**src/rtl/alu_arbitro_if.sv**
```systemverilog
// Bundle of requester, shared-ALU and response signals around alu_arbitro.
// The master side is the environment (requesters, ALU, consumer); the slave side is the arbiter.
interface alu_arbitro_if #(
  parameter int ANCHO = 4
);
  // Handshakes: a transfer happens in a cycle where valid and ready are both 1.
  // Requester k holds req_valid_i[k]; the arbiter answers with req_ready_o[k] in that cycle.
  // The arbiter holds resp_valid_o and the response fields stable until resp_ready_i is 1.
  logic [1:0]         req_valid_i;
  logic [1:0]         req_ready_o;
  logic [2*ANCHO-1:0] req_a_i;
  logic [2*ANCHO-1:0] req_b_i;
  logic [1:0]         req_flagin_i;
  logic [7:0]         req_control_i;

  logic [ANCHO-1:0]   alu_a_o;
  logic [ANCHO-1:0]   alu_b_o;
  logic               alu_flagin_o;
  logic [3:0]         alu_control_o;
  logic [ANCHO-1:0]   alu_result_i;
  logic               alu_flags_i;
  logic               alu_zero_i;

  logic               resp_valid_o;
  logic               resp_id_o;
  logic [ANCHO-1:0]   resp_result_o;
  logic               resp_flags_o;
  logic               resp_zero_o;
  logic               resp_error_o;
  logic               resp_ready_i;

  logic [1:0]         state_dbg;

  modport master (
    output req_valid_i, req_a_i, req_b_i, req_flagin_i, req_control_i,
    output alu_result_i, alu_flags_i, alu_zero_i, resp_ready_i,
    input  req_ready_o, alu_a_o, alu_b_o, alu_flagin_o, alu_control_o,
    input  resp_valid_o, resp_id_o, resp_result_o, resp_flags_o, resp_zero_o, resp_error_o,
    input  state_dbg
  );

  modport slave (
    input  req_valid_i, req_a_i, req_b_i, req_flagin_i, req_control_i,
    input  alu_result_i, alu_flags_i, alu_zero_i, resp_ready_i,
    output req_ready_o, alu_a_o, alu_b_o, alu_flagin_o, alu_control_o,
    output resp_valid_o, resp_id_o, resp_result_o, resp_flags_o, resp_zero_o, resp_error_o,
    output state_dbg
  );
endinterface

```
**src/rtl/alu_arbitro.sv**
```systemverilog
// Two-requester round-robin arbiter in front of one shared ALU, one operation in flight.
// Optional macro ALU_ARBITRO_OPCHECK_EN: opcodes above 4'h9 are answered with an error, not executed.
module alu_arbitro #(
  parameter int ANCHO = 4
) (
  input  logic         clk_i,
  input  logic         rst_i,
  alu_arbitro_if.slave bus
);
  typedef enum logic [1:0] {
    LIBRE    = 2'd0,
    EJECUTA  = 2'd1,
    RESPONDE = 2'd2
  } state_t;

  state_t           state;
  logic             prio;
  logic [ANCHO-1:0] lat_a;
  logic [ANCHO-1:0] lat_b;
  logic             lat_flagin;
  logic [3:0]       lat_control;
  logic             lat_id;
  logic             resp_id;
  logic [ANCHO-1:0] resp_result;
  logic             resp_flags;
  logic             resp_zero;

  logic             winner;
  logic             grant;
  logic [ANCHO-1:0] sel_a;
  logic [ANCHO-1:0] sel_b;
  logic             sel_flagin;
  logic [3:0]       sel_control;

  // With both requesters valid the pointer decides; otherwise the lone valid one wins.
  always_comb begin
    winner = bus.req_valid_i[1];
    if (bus.req_valid_i == 2'b11) winner = prio;
  end

  assign grant       = !rst_i && (state == LIBRE) && (bus.req_valid_i != 2'b00);
  assign sel_a       = winner ? bus.req_a_i[2*ANCHO-1:ANCHO] : bus.req_a_i[ANCHO-1:0];
  assign sel_b       = winner ? bus.req_b_i[2*ANCHO-1:ANCHO] : bus.req_b_i[ANCHO-1:0];
  assign sel_flagin  = winner ? bus.req_flagin_i[1] : bus.req_flagin_i[0];
  assign sel_control = winner ? bus.req_control_i[7:4] : bus.req_control_i[3:0];

  assign bus.req_ready_o   = grant ? (winner ? 2'b10 : 2'b01) : 2'b00;
  assign bus.alu_a_o       = lat_a;
  assign bus.alu_b_o       = lat_b;
  assign bus.alu_flagin_o  = lat_flagin;
  assign bus.alu_control_o = lat_control;
  assign bus.resp_valid_o  = (state == RESPONDE);
  assign bus.resp_id_o     = resp_id;
  assign bus.resp_result_o = resp_result;
  assign bus.resp_flags_o  = resp_flags;
  assign bus.resp_zero_o   = resp_zero;
  assign bus.state_dbg     = state;

  // Only the carry/borrow-style opcodes report the ALU flag.
  function automatic logic keeps_flag(input logic [3:0] op);
    return (op == 4'd2) || (op == 4'd6) || (op == 4'd8) || (op == 4'd9);
  endfunction

`ifdef ALU_ARBITRO_OPCHECK_EN
  logic resp_error;
  assign bus.resp_error_o = resp_error;
`else
  assign bus.resp_error_o = 1'b0;
`endif

  always_ff @(posedge clk_i) begin
    if (rst_i) begin
      state       <= LIBRE;
      prio        <= 1'b0;
      lat_a       <= '0;
      lat_b       <= '0;
      lat_flagin  <= 1'b0;
      lat_control <= 4'd0;
      lat_id      <= 1'b0;
      resp_id     <= 1'b0;
      resp_result <= '0;
      resp_flags  <= 1'b0;
      resp_zero   <= 1'b0;
`ifdef ALU_ARBITRO_OPCHECK_EN
      resp_error  <= 1'b0;
`endif
    end else begin
      case (state)
        LIBRE: begin
          if (grant) begin
            prio <= ~winner;
`ifdef ALU_ARBITRO_OPCHECK_EN
            // Illegal opcodes never reach the ALU, so its inputs keep their old values.
            if (sel_control > 4'h9) begin
              state       <= RESPONDE;
              resp_id     <= winner;
              resp_result <= '0;
              resp_flags  <= 1'b0;
              resp_zero   <= 1'b1;
              resp_error  <= 1'b1;
            end else
`endif
            begin
              state       <= EJECUTA;
              lat_a       <= sel_a;
              lat_b       <= sel_b;
              lat_flagin  <= sel_flagin;
              lat_control <= sel_control;
              lat_id      <= winner;
            end
          end
        end
        EJECUTA: begin
          state       <= RESPONDE;
          resp_id     <= lat_id;
          resp_result <= bus.alu_result_i;
          resp_zero   <= bus.alu_zero_i;
          resp_flags  <= keeps_flag(lat_control) ? bus.alu_flags_i : 1'b0;
`ifdef ALU_ARBITRO_OPCHECK_EN
          resp_error  <= 1'b0;
`endif
        end
        RESPONDE: begin
          if (bus.resp_ready_i) state <= LIBRE;
        end
        default: state <= LIBRE;
      endcase
    end
  end
endmodule
```
**src/flat_wrapper.sv**
```systemverilog
// flat-port wrapper written by rule: the top's interface ports become plain ports
module alu_arbitro_flat 
#(
  parameter int ANCHO = 4
)
  (clk_i, rst_i, bus_req_valid_i, bus_req_a_i, bus_req_b_i, bus_req_flagin_i, bus_req_control_i, bus_alu_result_i, bus_alu_flags_i, bus_alu_zero_i, bus_resp_ready_i, bus_req_ready_o, bus_alu_a_o, bus_alu_b_o, bus_alu_flagin_o, bus_alu_control_o, bus_resp_valid_o, bus_resp_id_o, bus_resp_result_o, bus_resp_flags_o, bus_resp_zero_o, bus_resp_error_o, bus_state_dbg);
  alu_arbitro_if #(.ANCHO(ANCHO)) bus_i ();
  input  logic clk_i;
  input  logic rst_i;
  input wire logic [$bits(bus_i.req_valid_i)-1:0] bus_req_valid_i;
  input wire logic [$bits(bus_i.req_a_i)-1:0] bus_req_a_i;
  input wire logic [$bits(bus_i.req_b_i)-1:0] bus_req_b_i;
  input wire logic [$bits(bus_i.req_flagin_i)-1:0] bus_req_flagin_i;
  input wire logic [$bits(bus_i.req_control_i)-1:0] bus_req_control_i;
  input wire logic [$bits(bus_i.alu_result_i)-1:0] bus_alu_result_i;
  input wire logic [$bits(bus_i.alu_flags_i)-1:0] bus_alu_flags_i;
  input wire logic [$bits(bus_i.alu_zero_i)-1:0] bus_alu_zero_i;
  input wire logic [$bits(bus_i.resp_ready_i)-1:0] bus_resp_ready_i;
  output wire logic [$bits(bus_i.req_ready_o)-1:0] bus_req_ready_o;
  output wire logic [$bits(bus_i.alu_a_o)-1:0] bus_alu_a_o;
  output wire logic [$bits(bus_i.alu_b_o)-1:0] bus_alu_b_o;
  output wire logic [$bits(bus_i.alu_flagin_o)-1:0] bus_alu_flagin_o;
  output wire logic [$bits(bus_i.alu_control_o)-1:0] bus_alu_control_o;
  output wire logic [$bits(bus_i.resp_valid_o)-1:0] bus_resp_valid_o;
  output wire logic [$bits(bus_i.resp_id_o)-1:0] bus_resp_id_o;
  output wire logic [$bits(bus_i.resp_result_o)-1:0] bus_resp_result_o;
  output wire logic [$bits(bus_i.resp_flags_o)-1:0] bus_resp_flags_o;
  output wire logic [$bits(bus_i.resp_zero_o)-1:0] bus_resp_zero_o;
  output wire logic [$bits(bus_i.resp_error_o)-1:0] bus_resp_error_o;
  output wire logic [$bits(bus_i.state_dbg)-1:0] bus_state_dbg;
  assign bus_i.req_valid_i = bus_req_valid_i;
  assign bus_i.req_a_i = bus_req_a_i;
  assign bus_i.req_b_i = bus_req_b_i;
  assign bus_i.req_flagin_i = bus_req_flagin_i;
  assign bus_i.req_control_i = bus_req_control_i;
  assign bus_i.alu_result_i = bus_alu_result_i;
  assign bus_i.alu_flags_i = bus_alu_flags_i;
  assign bus_i.alu_zero_i = bus_alu_zero_i;
  assign bus_i.resp_ready_i = bus_resp_ready_i;
  assign bus_req_ready_o = bus_i.req_ready_o;
  assign bus_alu_a_o = bus_i.alu_a_o;
  assign bus_alu_b_o = bus_i.alu_b_o;
  assign bus_alu_flagin_o = bus_i.alu_flagin_o;
  assign bus_alu_control_o = bus_i.alu_control_o;
  assign bus_resp_valid_o = bus_i.resp_valid_o;
  assign bus_resp_id_o = bus_i.resp_id_o;
  assign bus_resp_result_o = bus_i.resp_result_o;
  assign bus_resp_flags_o = bus_i.resp_flags_o;
  assign bus_resp_zero_o = bus_i.resp_zero_o;
  assign bus_resp_error_o = bus_i.resp_error_o;
  assign bus_state_dbg = bus_i.state_dbg;
  alu_arbitro #(.ANCHO(ANCHO)) u_core (.clk_i(clk_i), .rst_i(rst_i), .bus(bus_i));
endmodule
```
**config.mk**
```make
export PLATFORM = asap7
export DESIGN_NAME = alu_arbitro_flat
export DESIGN_NICKNAME = d
export VERILOG_FILES = /design/src/rtl/alu_arbitro_if.sv /design/src/rtl/alu_arbitro.sv /design/src/flat_wrapper.sv
export SDC_FILE = /design/constraint.sdc
export NUM_CORES = 1
export LEC_CHECK = 0
export BUFFER_PORTS_ARGS = -buffer_cell BUFx2_ASAP7_75t_R
export CORE_ASPECT_RATIO = 0.8
export CORE_MARGIN = 1.5
export CORE_UTILIZATION = 50
export CORNER = BC
export CTS_CLUSTER_SIZE = 8
export DETAILED_ROUTE_END_ITERATION = 6
export MAX_ROUTING_LAYER = M5
export PLACE_DENSITY_LB_ADDON = 0.3
export SLEW_MARGIN = 0
export SYNTH_ARGS = -nofsm -noshare
export SYNTH_HDL_FRONTEND = slang
export SYNTH_SLANG_ARGS = --single-unit
```
**constraint.sdc**
```tcl
# times in ps, capacitances in fF
create_clock -name clk_i -period 245 [get_ports clk_i]
set_clock_uncertainty 5 [all_clocks]
set_input_delay 24.5 -clock clk_i [delete_from_list [all_inputs] [get_ports clk_i]]
set_output_delay 24.5 -clock clk_i [all_outputs]
set_load 10 [all_outputs]
```
==> results of run 1 <==
==> per-layer routing <==
layer / global-route usage [%] / wire length (um)
M5: 4.35 / 48
M7: - / 0
M6: - / 0
M4: 2.15 / 25
M2: 12.1 / 147
M3: 11.7 / 169
==> cells in the mapped netlist (2+ instances only) <==
library cell | count | area [um2]
DFFHQNx1 | 24 | 7.00
INVx1 | 23 | 1.01
OA211x2 | 20 | 2.33
AND3x1 | 16 | 1.40
NAND2x1 | 16 | 1.40
AO21x1 | 13 | 1.14
BUFx2 | 7 | 0.510
OR3x1 | 7 | 0.612
AND2x2 | 4 | 0.350
AOI21x1 | 2 | 0.233
BUFx4f | 2 | 0.233
BUFx6f | 2 | 0.292
NAND2x2 | 2 | 0.292
NOR2x1 | 2 | 0.175
==> worst reg2reg max path, delay by kind of cell, from the launching register on <==
kind | cells | stage delay, ps
buffers and inverters | 1 | 38
DFF | 1 | 59
AOI/OAI and AO/OA | 1 | 20
and+or+nand+nor | 3 | 72
==> metrics by stage <==
step	utilization, %	std cells	worst slack (ps)	instance area [um2]	power, mW
after global routing	67.0	241	1.55	22.6	0.401
after floorplan	-	146	69.8	17.6	0.305
after detailed placement	65.9	236	42.3	22.3	0.336
final	67.0	241	10.4	22.6	0.390
after global placement	65.9	236	46.8	22.3	0.334
after CTS	67.0	241	10.6	22.6	0.391
==> how the worst max path moves through the flow <==
stage                                    startpoint                                  endpoint  slack (ps)  depth (start not counted)
6_report       u_core.bus.state_dbg[1]$_SDFFE_PP0P_                        bus_req_ready_o[0]          10                          4
5_1_grt        u_core.bus.state_dbg[1]$_SDFFE_PP0P_                        bus_req_ready_o[0]           2                          4
4_1_cts        u_core.bus.state_dbg[1]$_SDFFE_PP0P_                        bus_req_ready_o[0]          11                          4
3_5_place_dp   u_core.bus.state_dbg[1]$_SDFFE_PP0P_  u_core.bus.alu_control_o[3]$_SDFFE_PP0P_          42                          5
3_3_place_gp   u_core.bus.state_dbg[1]$_SDFFE_PP0P_  u_core.bus.alu_control_o[3]$_SDFFE_PP0P_          47                          5
2_1_floorplan  u_core.bus.state_dbg[0]$_SDFFE_PP0P_                u_core.lat_id$_SDFFE_PP0P_          70                          6
==> state kept, by name, indices dropped and copies added, names as in the netlist, 2 cells and up <==
register,flops
u_core.bus.alu_b_o,4
u_core.bus.state_dbg,2
u_core.bus.alu_control_o,4
u_core.bus.resp_result_o,4
u_core.bus.alu_a_o,4
==> where the power goes <==
group          switching, mW  total (mW)  internal, mW  leakage [nW]
Sequential            0.0107       0.178         0.168          3.89
Clock                 0.0427      0.0595        0.0169         0.130
Combinational         0.0944       0.152        0.0578          9.43
Total                  0.148       0.390         0.242          13.4
==> logic make-up (layout without fill, tap and decap cells) <==
kind of cell	after synthesis	in the layout
AO/OA/AOI/OAI	38	38
AND/OR/NAND/NOR	47	47
other	1	1
buffers and inverters	36	93
flip-flops	24	24
==> area by class of cell <==
cell class	count	area, um2
inverter	24	1.06
clock buffer	3	0.219
sequential	24	7.00
tie	1	0.0437
multi-input combinational	85	8.35
fill	200	11.2
timing repair buffer	66	4.86
tap	38	1.11
==> qor.yml, run 1 <==
die:
  design.die.area_um2: 80.0
  num_rows: 19
  io_pins: 63
  die_h_um: 8.30
  initial_core_util_pct: 52.0
  die_x_um: 9.63
  fp.coreArea_um2: 33.8
logic_synthesis:
  yosys_warnings: 1
  synth_nets: 183
  synth_adder_area_share_pct: 0
  netlist_area_um2: 17.6
  yosysUniqueCellTypes: 20
  synthFlopType: "DFFHQNx1"
  synth_seq_cells: 24
  synth_comb_area_leader: "simple AND/OR/NAND/NOR gates"
  synth_simple_gate_area_share_pct: 24.0
  synth_async_sr_flop_share_pct: 0
  synth_cells: 146
  syn-mean-instance-area_um2: 0.120
  synth-compound-area-share_pct: 23.5
  synth_seq_area_share_pct: 39.8
  synth_xor_area_share_pct: 0
critical_path:
  rr_startpoint: "u_core.bus.state_dbg[1]$_SDFFE_PP0P_"
  crit_chain: "NAND2x2, OR3x1, AOI21x1, BUFx2"
  crit_type: "reg2out"
  reg2regPathDepth: 5
  r2r_slack_ps: 42
  crit_path_start_kind: "flop"
  crit_buf_inv: 1
  cp_max_fo: 11
  critical_path.top_delay_family: "flip-flops"
  critical_path_arrival_ps: 205
  cp_slowest_stage_delay_ps: 59
  worstPathRequired_ps: 216
  reg2reg_to: "u_core.bus.alu_control_o[3]$_SDFFE_PP0P_"
  critPathSlowestCell: "DFFHQNx1"
  cp-end-kind: "output pin"
routing:
  finalWirelength_um: 391
  drtIter0Drc: 29
  ant_nets: 0
  firstDrtPassIters: 3
  drc: 0
  vias: 1393
  viasPerCell: 5.78
  avgRoutedWirePerCell_um: 1.62
global_routing:
  gr-total-overflow: 0
  groute.usage.overall_pct: 8.03
  grt_pass1_wl_um: 631
  grt_pass1_vias: 1468
  grt_max_degree: 22
timing:
  rsz0062_at_grt: "false"
  timing.slew.headroom_pct: 74.7
  setup_viol: 0
  holdWs_ps: 4.20
  hold_violations: 0
  tightest_slew_ps: 81.0
  period_needed_ps: 235
  final.setup.tns_ps: 0
  fmax_mhz: 4260
  slew_viol_final: 0
  timing.final.crit_share_pct: 95.8
power_and_ir_drop:
  irDropWorstVdd_mv: 4.67
  cellLeakagePower_nw: 13.4
  p_per_area_mw_per_mm2: 17200
clock_tree:
  tritoncts: "done"
  cts_inserted_buffers: 3
  clk_latency_ps: 36
  cts.path.max_buffers: 2
  cts_hold_buf: 2
  path_clk_slew_ps: 30
  cts-resized-gates: 0
  htreeDepth: 1
  postCtsSetupRepairBufs: 0
  cts_sinks: 24
  cts_root_buf: "BUFx2"
worst_hold_path:
  hold_end: "u_core.lat_id$_SDFFE_PP0P_"
  hold_path_class: "in2reg"
  hold_path_startpoint: "rst_i"
  whs_path_depth: 3
run:
  cap_violations: 0
layout:
  final_cell_mix: "BUFx2, DFFHQNx1, INVx1"
  synthToLayoutAreaGrowth_pct: 28.8
  n_antenna_cell: 0
  final_nets: 242
  final_common_cell: "BUFx2"
  drive_gt1_share_pct: 47.8
place:
  dp_hpwl_um: 325
  gp_congestion: 0.546
  port_buffers: 61
run_status:
  status: "completed"
(Power assumes the default switching activity.)
==> run 2: changes to the inputs <==
CAP_MARGIN = 10   (was not set)
RECOVER_POWER = 100   (was not set)
REMOVE_ABC_BUFFERS = 1   (was not set)
==> qor.yml, run 2 (synthesized netlist as in run 1, its figures left out) <==
critical_path:
  crit_type: "reg2out"
  critical_path_arrival_ps: 205
  reg2regPathDepth: 5
  r2r_slack_ps: 55
  reg2reg_to: "u_core.bus.alu_flagin_o$_SDFFE_PP0P_"
  worstPathRequired_ps: 216
  critPathSlowestCell: "DFFHQNx1"
  cp_max_fo: 16
  cp-end-kind: "output pin"
  cp_slowest_stage_delay_ps: 51
  crit_buf_inv: 1
  crit_chain: "NAND2x2, NAND2x1, NOR2x1, BUFx2"
  crit_path_start_kind: "flop"
  critical_path.top_delay_family: "simple AND/OR/NAND/NOR gates"
  rr_startpoint: "u_core.bus.state_dbg[0]$_SDFFE_PP0P_"
clock_tree:
  cts_root_buf: "BUFx2"
  path_clk_slew_ps: 31
  clk_latency_ps: 36
  cts.path.max_buffers: 2
  tritoncts: "done"
  htreeDepth: 1
  cts_sinks: 24
  cts_inserted_buffers: 3
global_routing:
  gr-usage-m2_pct: 13.0
  grt_max_degree: 22
  grtUsagem4_pct: 1.67
  grt_pass1_wl_um: 624
  grt_pass1_vias: 1435
  groute.usage.overall_pct: 8.05
  use_m3_pct: 11.3
  busiest_layer: "M2"
  gr-total-overflow: 0
layout:
  final_common_cell: "BUFx2"
  multi_input_area_um2: 8.35
  final_cell_mix: "BUFx2, INVx1, DFFHQNx1"
  n_antenna_cell: 0
  drive_gt1_share_pct: 47.3
  final_nets: 241
  fill_cells: 197
  layout.cells.non_filler: 241
  seq_area_um2: 7.00
  synthToLayoutAreaGrowth_pct: 28.4
die:
  design.die.area_um2: 80.0
  initial_core_util_pct: 52.0
  io_pins: 63
  die_x_um: 9.63
  fp.coreArea_um2: 33.8
  die_h_um: 8.30
  num_rows: 19
power_and_ir_drop:
  p_total_mw: 0.396
  irDropWorstVdd_mv: 4.98
  cellLeakagePower_nw: 13.4
  p_per_area_mw_per_mm2: 17500
routing:
  drtIter0Drc: 12
  m4_length_um: 31
  avgRoutedWirePerCell_um: 1.62
  m2Wirelength_um: 147
  ant_nets: 0
  wl_m3_um: 166
  drc: 0
  vias: 1404
  finalWirelength_um: 390
  firstDrtPassIters: 2
  viasPerCell: 5.83
timing:
  slew_viol_final: 0
  period_needed_ps: 234
  rsz0062_at_grt: "false"
  tightest_slew_ps: 82.2
  fmax_mhz: 4270
  timing.slew.headroom_pct: 74.3
  timing.final.crit_share_pct: 95.6
  hold_violations: 0
  setup_viol: 0
worst_hold_path:
  hold_end: "u_core.lat_id$_SDFFE_PP0P_"
  hold_path_startpoint: "rst_i"
  whs_path_depth: 3
  hold_path_class: "in2reg"
place:
  gp_congestion: 0.528
  dp_hpwl_um: 317
  place_inst: 235
  port_buffers: 61
run:
  cap_violations: 0
run_status:
  status: "completed"
run 2: cell types whose count changed in the layout (fill, tap and decap cells not counted):
cell and change:
BUFx2 +2, BUFx3 -3, INVx3 +1, INVx1 +1, INVx2 -1
run 2: metal layers:
layer  share of wire [%]  vias to the layer above
M7                     0                        -
M6                     0                        0
M5                    12                        0
M4                   7.9                       37
M3                    43                       86
M2                    38                      685
M1                     -                      596
run 2: how the worst max path moves through the flow:
stage,startpoint,endpoint,cells past startpoint
floorplan,u_core.bus.state_dbg[0]$_SDFFE_PP0P_,u_core.lat_id$_SDFFE_PP0P_,4
detailed placement,u_core.prio$_SDFFE_PP0P_,bus_req_ready_o[1],4
global route,u_core.prio$_SDFFE_PP0P_,bus_req_ready_o[1],4
finish,u_core.prio$_SDFFE_PP0P_,bus_req_ready_o[1],4
global placement,u_core.prio$_SDFFE_PP0P_,bus_req_ready_o[1],4
CTS,u_core.prio$_SDFFE_PP0P_,bus_req_ready_o[1],4
run 2: worst register-to-register path, delay by kind of cell, from the launching register on:
kind | cells | stage delay [ps]
and+or+nand+nor | 3 | 57
AOI/OAI and AO/OA | 1 | 20
DFF | 1 | 64
buffers and inverters | 1 | 36
run 2: repair_timing:
action	CTS	global route
resized for setup	0	0
setup buffers	0	0
setup endpoints to repair	0	0
hold endpoints to repair	2	0
hold buffers	2	0
run 2: final cells by class:
cell class | instances | share of cell area [%]
multi-input combinational | 85 | 37.0
sequential | 24 | 31.0
inverter | 24 | 4.65
tap | 38 | 4.91
tie | 1 | 0.194
clock inverter | 1 | 0.323
clock buffer | 3 | 0.968
timing repair buffer | 65 | 21.0
run 2: where the power goes:
group          internal (mW)  switching (mW)  total (mW)
Combinational         0.0568          0.0933       0.150
Sequential             0.168          0.0116       0.179
Clock                 0.0192          0.0469      0.0661
Total                  0.244           0.152       0.396
run 2: metrics by stage:
stage	util [%]	hold WS [ps]	worst slack, ps	instance area [um2]	TNS, ps
2_1_floorplan	-	14.2	-3.09	16.5	-3.09
3_3_place_gp	65.7	30.5	59.7	22.2	0
3_5_place_dp	65.7	31.4	56.8	22.2	0
4_1_cts	67.0	2.33	12.0	22.6	0
5_1_grt	66.8	2.66	1.22	22.6	0
6_report	66.8	2.95	10.7	22.6	0
==> run 3: changes to the inputs <==
CAP_MARGIN = not set   (was 10)
clock period = 295 ps   (was 245 ps; I/O delays follow)
==> qor.yml, run 3 (synthesized netlist as in run 1, its figures left out) <==
global_routing:
  groute.usage.overall_pct: 8.03
  gr-total-overflow: 0
  grt_pass1_wl_um: 615
  grt_pass1_vias: 1392
  grt_max_degree: 22
layout:
  drive_gt1_share_pct: 46.8
  final_nets: 239
  n_antenna_cell: 0
  final_cell_mix: "BUFx2, INVx1, DFFHQNx1"
  layout.cells.non_filler: 239
  final_core_util_pct: 66.4
  final_common_cell: "BUFx2"
  synthToLayoutAreaGrowth_pct: 27.6
  fill_cells: 210
clock_tree:
  postCtsSetupRepairBufs: 0
  clk_latency_ps: 38
  cts_inserted_buffers: 3
  cts-resized-gates: 0
  cts_root_buf: "BUFx2"
  cts_hold_buf: 1
  cts_sinks: 24
  path_clk_slew_ps: 33
  tritoncts: "done"
  cts.path.max_buffers: 2
  htreeDepth: 1
timing:
  setup_viol: 0
  timing.final.crit_share_pct: 88.6
  slew_viol_final: 0
  tightest_slew_ps: 93.1
  hold_violations: 0
  rsz0062_at_grt: "false"
  fmax_mhz: 3820
  final.setup.tns_ps: 0
  period_needed_ps: 262
  timing.slew.headroom_pct: 70.9
power_and_ir_drop:
  cellLeakagePower_nw: 13.2
  irDropWorstVdd_mv: 4.13
  p_total_mw: 0.329
  p_per_area_mw_per_mm2: 14600
routing:
  drtIter0Drc: 0
  drc: 0
  ant_nets: 0
  viasPerCell: 6.12
  finalWirelength_um: 403
  avgRoutedWirePerCell_um: 1.69
  vias: 1463
  firstDrtPassIters: 1
critical_path:
  worstPathRequired_ps: 261
  cp_max_fo: 15
  critical_path_arrival_ps: 227
  cp-end-kind: "output pin"
  crit_type: "reg2out"
  crit_path_start_kind: "flop"
die:
  io_pins: 63
  num_rows: 19
  initial_core_util_pct: 52.0
  die_h_um: 8.30
  fp.coreArea_um2: 33.8
  design.die.area_um2: 80.0
  die_x_um: 9.63
place:
  dp_hpwl_um: 326
  port_buffers: 61
  place_inst: 234
  gp_congestion: 0.543
worst_hold_path:
  hold_path_class: "in2reg"
run:
  cap_violations: 0
run_status:
  status: "completed"
-- run 3: stage by stage --
step	hold slack (ps)	setup slack, ps	instance area (um2)
6_report	2.52	33.5	22.4
5_1_grt	0.172	25.6	22.4
4_1_cts	1.96	33.1	22.5
3_5_place_dp	36.6	76.2	22.1
3_3_place_gp	35.9	79.7	22.1
2_1_floorplan	19.2	46.2	16.5
-- run 3: layout make-up --
type                    instances  area, um2  share of cell area (%)
clock buffers                   3      0.219                   0.975
clock inverters                 1     0.0729                   0.325
inverters                      24       1.05                    4.68
multi-input cells              85       8.35                    37.2
flip-flops and latches         24       7.00                    31.2
well taps                      38       1.11                    4.94
tie cells                       1     0.0437                   0.195
repair buffers                 63       4.59                    20.5
-- run 3: path summary, 6_finish.rpt --
check | startpoint | endpoint | slack (ps) | cells after the start
setup / recovery | u_core.bus.state_dbg[0]$_SDFFE_PP0P_ | bus_req_ready_o[0] | 33 | 4
hold / removal | bus_resp_ready_i | u_core.bus.state_dbg[1]$_SDFFE_PP0P_ | 3 | 3
setup reg to reg | u_core.bus.state_dbg[0]$_SDFFE_PP0P_ | u_core.bus.alu_flagin_o$_SDFFE_PP0P_ | 69 | 5
hold reg to reg | u_core.lat_id$_SDFFE_PP0P_ | u_core.lat_id$_SDFFE_PP0P_ | 38 | 1
-- run 3: power by group --
part / switching (mW) / total [mW] / internal (mW) / leakage (nW)
clock network: 0.0396 / 0.0556 / 0.0159 / 0.179
logic: 0.0772 / 0.124 / 0.0468 / 9.17
registers: 0.00989 / 0.149 / 0.139 / 3.89
total: 0.127 / 0.329 / 0.202 / 13.2
-- run 3: critical path, cell delays in order, from the launching register on --
cell and delay, ps:
DFFHQNx1 64, NAND2x2 11, OR3x1 53, AOI21x1 24, BUFx2 31
-- run 3: per-layer routing --
layer | up-vias | GRT usage (%) | wire length, um
M1 | 592 | - | -
M4 | 40 | 1.36 | 31
M5 | 0 | 5.58 | 54
M6 | 0 | - | 0
M2 | 734 | 13.3 | 158
M7 | - | - | 0
M3 | 97 | 10.5 | 159
